**config.mk**
```make
export PLATFORM = ihp-sg13g2
export DESIGN_NAME = m__fetch_stage_flat
export DESIGN_NICKNAME = d
export VERILOG_FILES = /design/src/rtl/m__fetch_stage_if.sv /design/src/rtl/m__fetch_stage.sv /design/src/flat_wrapper.sv
export SDC_FILE = /design/constraint.sdc
export NUM_CORES = 1
export LEC_CHECK = 0
export ABC_AREA = 0
export BUFFER_PORTS_ARGS = -buffer_cell sg13g2_buf_2
export CAP_MARGIN = 20
export CORE_MARGIN = 24
export CORE_UTILIZATION = 50
export CTS_CLUSTER_SIZE = 6
export DETAILED_ROUTE_END_ITERATION = 6
export GPL_TIMING_DRIVEN = 0
export PLACE_DENSITY_LB_ADDON = 0.1
export REMOVE_ABC_BUFFERS = 1
export SYNTH_ARGS = -nofsm -noshare
export SYNTH_HDL_FRONTEND = slang
export SYNTH_SLANG_ARGS = --single-unit
```
**constraint.sdc**
```tcl
create_clock -name clock__i -period 3.7 [get_ports clock__i]
set_input_delay 0.37 -clock clock__i [delete_from_list [all_inputs] [get_ports clock__i]]
set_output_delay 0.37 -clock clock__i [all_outputs]
set_load 0.02 [all_outputs]
```
**src/rtl/m__fetch_stage_if.sv**
```systemverilog
// Instruction-memory request/acknowledge bus between the fetch stage and imem.
interface m__fetch_stage_if;
   logic        imemReq__o;
   logic [31:0] imemAddr__o;
   logic        imemAck__i;
   logic [31:0] imemData__i;

   modport master (output imemReq__o, output imemAddr__o,
                   input  imemAck__i, input  imemData__i);
   modport slave  (input  imemReq__o, input  imemAddr__o,
                   output imemAck__i, output imemData__i);
endinterface

```
**src/rtl/m__fetch_stage.sv**
```systemverilog
// Instruction fetch stage: req/ack fetch from imem into the IF/ID register,
// PC write-enable generation, and handling of memory waits, stalls and flushes.
//
// state | meaning
// ISSUE | latch PC into addr_q, no request outstanding
// WAIT  | request outstanding for addr_q, result still wanted
// HOLD  | fetched word parked in buf_q while decode is stalled
// DROP  | request outstanding but squashed; wait out the ack and discard it
module m__fetch_stage (
   input  logic                   clock__i,
   input  logic                   reset__i,
   input  logic [31:0]            pc__i,
   output logic                   pcWrite__o,
   m__fetch_stage_if.master       imem,
   input  logic                   stall__i,
   input  logic                   flush__i,
   output logic [31:0]            ifidInstr__o,
   output logic [31:0]            ifidPc__o,
   output logic [31:0]            ifidPcPlus4__o,
   output logic                   ifidValid__o
);

   localparam logic [31:0] NOP_INSTR = 32'h0000_0000;
   localparam logic [31:0] PC_INCR   = 32'd4;

   typedef enum logic [1:0] {ISSUE, WAIT, HOLD, DROP} state_t;

   state_t      state_q, state_d;
   logic [31:0] addr_q, addr_d;
   logic [31:0] buf_q, buf_d;
   logic [31:0] instr_q, instr_d;
   logic [31:0] pc_q, pc_d;
   logic [31:0] pc4_q, pc4_d;
   logic        valid_q, valid_d;

   logic        req;
   logic        addr_we;
   logic        buf_we;
   logic        load_mem;
   logic        load_buf;

   // State register; async reset returns to ISSUE so the request drops at once.
   always_ff @(posedge clock__i or posedge reset__i) begin
      if (reset__i) state_q <= ISSUE;
      else          state_q <= state_d;
   end

   // Next-state selection; flush always outranks stall.
   always_comb begin
      state_d = state_q;
      case (state_q)
         ISSUE: state_d = flush__i ? ISSUE : WAIT;
         WAIT: begin
            if (imem.imemAck__i) begin
               if (flush__i)      state_d = ISSUE;
               else if (stall__i) state_d = HOLD;
               else               state_d = ISSUE;
            end else if (flush__i) begin
               state_d = DROP;
            end
         end
         HOLD: if (flush__i || !stall__i) state_d = ISSUE;
         DROP: if (imem.imemAck__i) state_d = ISSUE;
         default: state_d = ISSUE;
      endcase
   end

   // Per-state control strobes for the datapath and the memory request.
   always_comb begin
      req      = 1'b0;
      addr_we  = 1'b0;
      buf_we   = 1'b0;
      load_mem = 1'b0;
      load_buf = 1'b0;
      case (state_q)
         ISSUE: addr_we = 1'b1;
         WAIT: begin
            req = 1'b1;
            if (imem.imemAck__i && !flush__i) begin
               if (stall__i) buf_we   = 1'b1;
               else          load_mem = 1'b1;
            end
         end
         HOLD: if (!flush__i && !stall__i) load_buf = 1'b1;
         DROP: req = 1'b1;
         default: ;
      endcase
   end

   assign imem.imemReq__o  = req;
   assign imem.imemAddr__o = addr_q;
   // Gated by reset so the PC is never written while the stage is held in reset.
   assign pcWrite__o       = !reset__i && (load_mem || load_buf || flush__i);

   // Datapath next values: fetch address, stall buffer and IF/ID register.
   always_comb begin
      addr_d  = addr_we ? pc__i : addr_q;
      buf_d   = buf_we ? imem.imemData__i : buf_q;
      instr_d = instr_q;
      pc_d    = pc_q;
      pc4_d   = pc4_q;
      valid_d = valid_q;
      if (flush__i) begin
         instr_d = NOP_INSTR;
         valid_d = 1'b0;
      end else if (stall__i) begin
         valid_d = valid_q;
      end else if (load_mem || load_buf) begin
         instr_d = load_mem ? imem.imemData__i : buf_q;
         pc_d    = addr_q;
         pc4_d   = addr_q + PC_INCR;
         valid_d = 1'b1;
      end else begin
         instr_d = NOP_INSTR;
         valid_d = 1'b0;
      end
   end

   // Datapath registers.
   always_ff @(posedge clock__i or posedge reset__i) begin
      if (reset__i) begin
         addr_q  <= '0;
         buf_q   <= '0;
         instr_q <= NOP_INSTR;
         pc_q    <= '0;
         pc4_q   <= '0;
         valid_q <= 1'b0;
      end else begin
         addr_q  <= addr_d;
         buf_q   <= buf_d;
         instr_q <= instr_d;
         pc_q    <= pc_d;
         pc4_q   <= pc4_d;
         valid_q <= valid_d;
      end
   end

   assign ifidInstr__o   = instr_q;
   assign ifidPc__o      = pc_q;
   assign ifidPcPlus4__o = pc4_q;
   assign ifidValid__o   = valid_q;

endmodule
```
**src/flat_wrapper.sv**
```systemverilog
// flat-port wrapper written by rule: the top's interface ports become plain ports
module m__fetch_stage_flat 
  (clock__i, reset__i, pc__i, pcWrite__o, stall__i, flush__i, ifidInstr__o, ifidPc__o, ifidPcPlus4__o, ifidValid__o, imem_imemReq__o, imem_imemAddr__o, imem_imemAck__i, imem_imemData__i);
  m__fetch_stage_if imem_i ();
  input  logic clock__i;
  input  logic reset__i;
  input  logic [31:0] pc__i;
  output logic pcWrite__o;
  input  logic stall__i;
  input  logic flush__i;
  output logic [31:0] ifidInstr__o;
  output logic [31:0] ifidPc__o;
  output logic [31:0] ifidPcPlus4__o;
  output logic ifidValid__o;
  output wire logic [$bits(imem_i.imemReq__o)-1:0] imem_imemReq__o;
  output wire logic [$bits(imem_i.imemAddr__o)-1:0] imem_imemAddr__o;
  input wire logic [$bits(imem_i.imemAck__i)-1:0] imem_imemAck__i;
  input wire logic [$bits(imem_i.imemData__i)-1:0] imem_imemData__i;
  assign imem_imemReq__o = imem_i.imemReq__o;
  assign imem_imemAddr__o = imem_i.imemAddr__o;
  assign imem_i.imemAck__i = imem_imemAck__i;
  assign imem_i.imemData__i = imem_imemData__i;
  m__fetch_stage u_core (.clock__i(clock__i), .reset__i(reset__i), .pc__i(pc__i), .pcWrite__o(pcWrite__o), .imem(imem_i), .stall__i(stall__i), .flush__i(flush__i), .ifidInstr__o(ifidInstr__o), .ifidPc__o(ifidPc__o), .ifidPcPlus4__o(ifidPcPlus4__o), .ifidValid__o(ifidValid__o));
endmodule
```
==> results of run 1 <==
## layout by cell type (no fill, tap or decap), drive strengths merged, types with 12 or more instances in the layout
cell type,netlist,layout
nand2,12,12
mux2,127,127
xor2,21,21
nand3,13,13
dfrbpq,161,161
inv,39,40
buf,46,323
a22oi,33,33
nand4,12,12
a21oi,28,28
nor2,35,35
## flip-flops by register name, summed over array words and instances, names as in the netlist
signal / flops
u_core.ifidValid__o: 1
u_core.buf_q: 32
u_core.imem.imemAddr__o: 32
u_core.state_q: 2
u_core.ifidPcPlus4__o: 32
u_core.ifidPc__o: 30
u_core.ifidInstr__o: 32
## worst paths after layout
path	to	slack (ns)	cells past startpoint
max	u_core.ifidPcPlus4__o[29]$_DFFE_PP0P_	1.92	7
min	u_core.imem.imemAddr__o[23]$_DFFE_PP0P_	0.16	3
max reg2reg	u_core.ifidPcPlus4__o[29]$_DFFE_PP0P_	1.92	7
min reg2reg	u_core.ifidPcPlus4__o[5]$_DFFE_PP0P_	0.30	2
max in group asynchronous	u_core.ifidPcPlus4__o[29]$_DFFE_PP0P_	2.64	5
min in group asynchronous	u_core.imem.imemAddr__o[28]$_DFFE_PP0P_	0.44	3
## metal layers
layer / GRT usage / up-vias / routed length (um)
Metal5: 0 / - / 0
Metal1: - / 2610 / -
Metal2: 0.2214 / 2381 / 15540
Metal4: 0 / 0 / 489
Metal3: 0.1371 / 66 / 12560
## cells by family after synthesis
group           synth area share
compound gates           0.05576
xor+xnor                 0.03281
buf+inv                  0.05713
flops                     0.6147
mux                       0.1799
simple gates             0.05968
## power by group through the flow
stage	Clock, W	Sequential, W	Combinational, W
global placement	0	0.00361	0.00158
detailed placement	0	0.00361	0.00157
CTS	0.00187	0.00360	0.00157
finish	0.00185	0.00359	0.00154
global route	0.00195	0.00365	0.00166
floorplan	0	0.00384	0.000689
## critical path, stage by stage, from the launching register on
cell	delay [ns]
dfrbpq_1	0.26
nand4_1	0.35
nor4_2	0.23
buf_1	0.21
buf_1	0.21
nand4_1	0.15
xor2_1	0.14
a21oi_1	0.10
## stage by stage
stage | instances | total power [W] | cell area (sq um)
final | 835 | 0.006985 | 16170
after global routing | 835 | 0.007267 | 16170
after CTS | 835 | 0.007038 | 16170
after detailed placement | 785 | 0.005174 | 14660
after global placement | 710 | 0.005190 | 14120
after floorplan | 511 | 0.004525 | 12310
## layout make-up
class,count,area [sq um],area share
sequential,161,7887,0.4878
clock buffer,49,1504,0.09302
inverter,39,212.3,0.01313
clock inverter,1,5.443,0.0003366
multi-input combinational,311,4211,0.2604
timing repair buffer,274,2350,0.1453
==> impl_metrics.ini, run 1 <==
[timing]
grt_setup_unrepaired = false
final-hold-violation-count = 0
fmax_mhz = 563.3
holdWs_ns = 0.1635
slew_violations = 0
fanout_violations = 1
period_needed_ns = 1.775
setup_ws_ns = 1.925
period_share = 0.4798
tightest_slew_ns = 0.3934
setup_viol = 0
maxSlewHeadroom = 0.8431
skew_ns = 0.005539
fin_setup_tns_ns = 0

[power_and_ir_drop]
p_int_w = 0.005303
vdd_drop_max_v = 0.007414
power_leakage_nw = 660.8
pwr-share-comb = 0.221
pwr-share-clk = 0.265
swShare = 0.2406
power_density_nw_per_um2 = 432.0
power.switching_w = 0.001681
power_frac_seq = 0.514

[synth]
yosysTopAreaCell = dfrbpq_1
seq_area_frac_synth = 0.6147
ys.flop_type = dfrbpq_1
synth-seq-cells = 161
synthTopCellsByArea = dfrbpq_1 61%, mux2_1 18%, a22oi_1 2.8%
synthTopCellsByCount = 161 x dfrbpq_1, 125 x mux2_1, 39 x inv_1, 34 x nor2_1, 33 x a22oi_1
syn_area_sq_um = 12830
yosys_warnings = 1
synthCells = 557
syn_area_per_cell_sq_um = 23.04
yosysUniqueCellTypes = 26
yosysMostFrequentCell = dfrbpq_1
synth_top_area_share = 0.6147

[worst_setup_path]
worstSetupStartpointType = flop
crit_arrival_ns = 2.01
r2r_start = u_core.imem.imemAddr__o[3]$_DFFE_PP0P_
endpoint_kind = flop
cp_max_fo = 8
worstPathRequired_ns = 3.94
path_class = reg -> reg
startpoint = u_core.imem.imemAddr__o[3]$_DFFE_PP0P_

[cts]
cts_tree = built
cts.path.max_buffers = 3
clkTransAtPathRegs_ns = 0.03
htreeDepth = 5
clk_latency_ns = 0.37
cts.repair.resized = 0
cts-root-buf = buf_8
clock-sinks = 161
numCtsBuffers = 49
cts_hold_buffers = 0
postCtsSetupBuffers = 0

[drt]
viasPerCell = 6.056
wl_per_cell_um = 34.24
routed_wl_um = 28590
firstDrtPassIters = 4
drc_errors = 0
ant_nets = 0
initialDrtViolationCount = 281
vias = 5057

[floorplanning]
core-area_sq_um = 24770
die_w_um = 208.2
die_h_um = 208.2
start_util = 0.5180
io_pins = 200
row_count = 41
die_area_sq_um = 43350
nWellTaps = 0

[global_routing]
grt_start_max_net_pins = 17
grt_usage = 0.08737
grt.overflow.total = 0
grt_pass1_vias = 5575
antenna_found_initial = 0
grt_pass1_wl_um = 42000

[outcome]
violations = max-fanout violations
status = complete, but fails checks

[cells_and_area]
fin_util = 0.6528
areaGrowthSynthToFinish_pct = 26.02
nNetsFinal = 905
fillers = 1192
drive_gt1_frac = 0.3102
diodes = 0

[worst_hold_path]
holdCritPathClass = in -> reg
min_from = pc__i[23]

[place]
dp.final_hpwl_um = 22220
dp_slack_ns = 1.655
portBuffers = 199
gp_congestion = 0.5683

[run]
maxCapViolCount = 0
(Power assumes the default switching activity.)
==> run 2, diff against run 1 <==
Settings changed: ABC_AREA 0 to 1, CORE_UTILIZATION 50 to 48.
Clock period 3.7 ns to 1.5 ns, I/O delays scaled along.
==> impl_metrics.ini, run 2 <==
[cells_and_area]
fillers = 1141
final_common_cell = buf_2
nNetsFinal = 1249
diodes = 0
mostFrequentLayoutCells = 225 x buf_2, 156 x dfrbpq_1, 141 x o21ai_1, 132 x nand2_1, 117 x buf_1
fin_util = 0.7106
final_area_sq_um = 18360
areaGrowthSynthToFinish_pct = 43.83
drive_gt1_frac = 0.2774

[outcome]
violations = max-fanout violations, negative setup slack
status = complete, but fails checks

[run]
maxCapViolCount = 0

[synth]
yosysMostFrequentCell = dfrbpq_1
yosysTopAreaCell = dfrbpq_1
synthTopCellsByCount = 161 x dfrbpq_1, 141 x o21ai_1, 135 x nand2_1, 82 x inv_1, 73 x nor2_1
yosysUniqueCellTypes = 25
syn_area_sq_um = 12760
yosys_warnings = 1
synthCells = 748
synth_top_area_share = 0.6180
seq_area_frac_synth = 0.6180
synthTopCellsByArea = dfrbpq_1 62%, o21ai_1 10%, nand2_1 7.7%
synth-seq-cells = 161
syn_area_per_cell_sq_um = 17.06
ys.flop_type = dfrbpq_1

[place]
dp.final_hpwl_um = 23970
placed_area_sq_um = 14910
dp_slack_ns = -1.059
gp_congestion = 0.5653
portBuffers = 199

[worst_setup_path]
crit_family = simple AND/OR/NAND/NOR gates
worstPathRequired_ns = 1.74
worst-path-stages = 15
cp_cell_sequence = nand2_2, buf_4, nor3_2, nand4_1, buf_2, nor3_2, nand3_1, nor3_2, buf_1, nand2_2, nor2_2, inv_2, nor2_2, nor2_1, a21oi_1
r2r_cells = 15
endpoint_kind = flop
startpoint = u_core.imem.imemAddr__o[3]$_DFFE_PP0P_
worstSetupStartpointType = flop
crit_arrival_ns = 1.94
slowest_stage = dfrbpq_2
cp_max_fo = 4
max_stage_delay_ns = 0.21
crit_end = u_core.ifidPcPlus4__o[22]$_DFFE_PP0P_
path_class = reg -> reg
reg2reg_to = u_core.ifidPcPlus4__o[22]$_DFFE_PP0P_
r2r_slack_ns = -0.21
path_buf_inv = 4
r2r_start = u_core.imem.imemAddr__o[3]$_DFFE_PP0P_
worst_path_most_repeated_cell = nor3_2

[power_and_ir_drop]
power_density_nw_per_um2 = 1006
vdd_drop_max_v = 0.01098
power_leakage_nw = 629.2

[drt]
wl_per_cell_um = 28.40
routed_wl_um = 33480
routed.top_layer = Metal4
wl_metal3_um = 14050
firstDrtPassIters = 4
ant_nets = 0
viasPerCell = 5.690
wl_metal2_um = 18430
initialDrtViolationCount = 358
drc_errors = 0
wl_metal4_um = 1005
vias = 6708

[timing]
fanout_violations = 1
final-hold-violation-count = 0
skew_ns = 0.005491
grt_setup_unrepaired = true
period_needed_ns = 1.709
slew_violations = 0
tightest_slew_ns = 0.2509
setup_viol = 18
fmax_mhz = 585.0
setup_ws_ns = -0.2093
period_share = 1.140
holdWs_ns = 0.08856
maxSlewHeadroom = 0.8999

[global_routing]
grt.overflow.total = 0
antenna_found_initial = 0
grt_pass1_wl_um = 50230
grt_start_max_net_pins = 17
grt_pass1_vias = 6908
grt_usage = 0.09805

[cts]
cts.path.max_buffers = 3
numCtsBuffers = 49
clkTransAtPathRegs_ns = 0.03
clock-sinks = 161
htreeDepth = 5
cts_tree = built
cts-root-buf = buf_8
clk_latency_ns = 0.37

[floorplanning]
start_util = 0.4940
die_area_sq_um = 44550
die_h_um = 211.1
core-area_sq_um = 25830
row_count = 42
io_pins = 200
die_w_um = 211.1
nWellTaps = 0

[worst_hold_path]
holdCritPathClass = in -> reg
-- run 2: cell families after synthesis --
logic type,count (synthesis),share of synthesized area
flip-flops,161,0.6180
AO/OA/AOI/OAI,181,0.1311
multiplexers,19,0.02730
XOR/XNOR,6,0.006824
AND/OR/NAND/NOR,253,0.1551
buffers and inverters,128,0.06170
-- run 2: stage by stage --
stage	std cells	total power [W]	setup TNS, ns
floorplan	706	0.01159	-449.48
global placement	905	0.01343	-836.99
detailed placement	995	0.01345	-59.14
CTS	1165	0.01836	-0.7098
global route	1179	0.01930	-4.765
finish	1179	0.01847	-2.412
-- run 2: worst min-delay path by stage --
stage	from	to	slack [ns]	depth (start not counted)
2_1_floorplan	pc__i[10]	u_core.imem.imemAddr__o[10]$_DFFE_PP0P_	0.25	2
3_3_place_gp	u_core.ifidInstr__o[30]$_DFFE_PP0P_	u_core.ifidInstr__o[30]$_DFFE_PP0P_	0.28	2
3_5_place_dp	u_core.ifidPc__o[2]$_DFFE_PP0P_	u_core.ifidPc__o[2]$_DFFE_PP0P_	0.28	2
4_1_cts	imem_imemAck__i	u_core.state_q[0]$_DFFE_PP0P_	0.06	4
5_1_grt	imem_imemAck__i	u_core.state_q[0]$_DFFE_PP0P_	0.08	4
6_report	imem_imemAck__i	u_core.state_q[0]$_DFFE_PP0P_	0.09	4
-- run 2: report_power, final --
part           internal, W  total, W  switching [W]
clock              0.00316   0.00457        0.00141
sequential         0.00827   0.00899       0.000723
combinational      0.00204   0.00491        0.00287
-- run 2: worst register-to-register path, stage by stage (launching register included) --
cell and delay, ns:
dfrbpq_2 0.21, nand2_2 0.07, buf_4 0.09, nor3_2 0.10, nand4_1 0.13, buf_2 0.12
nor3_2 0.11, nand3_1 0.13, nor3_2 0.15, buf_1 0.12, nand2_2 0.06, nor2_2 0.06
inv_2 0.04, nor2_2 0.07, nor2_1 0.04, a21oi_1 0.08
-- run 2: repair_timing --
action / in CTS / in global routing
hold buffers: 64 / 0
setup endpoints to repair: 96 / 89
pin swaps: 16 / 24
setup buffers: 70 / 25
endpoints found under the hold margin: 64 / 0
resized for setup: 42 / 42
-- run 2: area by class of cell --
cell class / instances / area, sq um / share of cell area
Clock buffer: 49 / 1504 / 0.08194
Clock inverter: 1 / 5.443 / 0.0002965
Sequential cell: 161 / 7896 / 0.4302
Multi-Input combinational cell: 459 / 4155 / 0.2264
Timing Repair Buffer: 423 / 4298 / 0.2342
Inverter: 86 / 497.1 / 0.02708
-- run 2: routing by layer --
layer,vias to the layer above,global-route usage
Metal3,141,0.1467
Metal4,0,0.004211
Metal5,-,0
Metal1,3425,-
Metal2,3142,0.2533
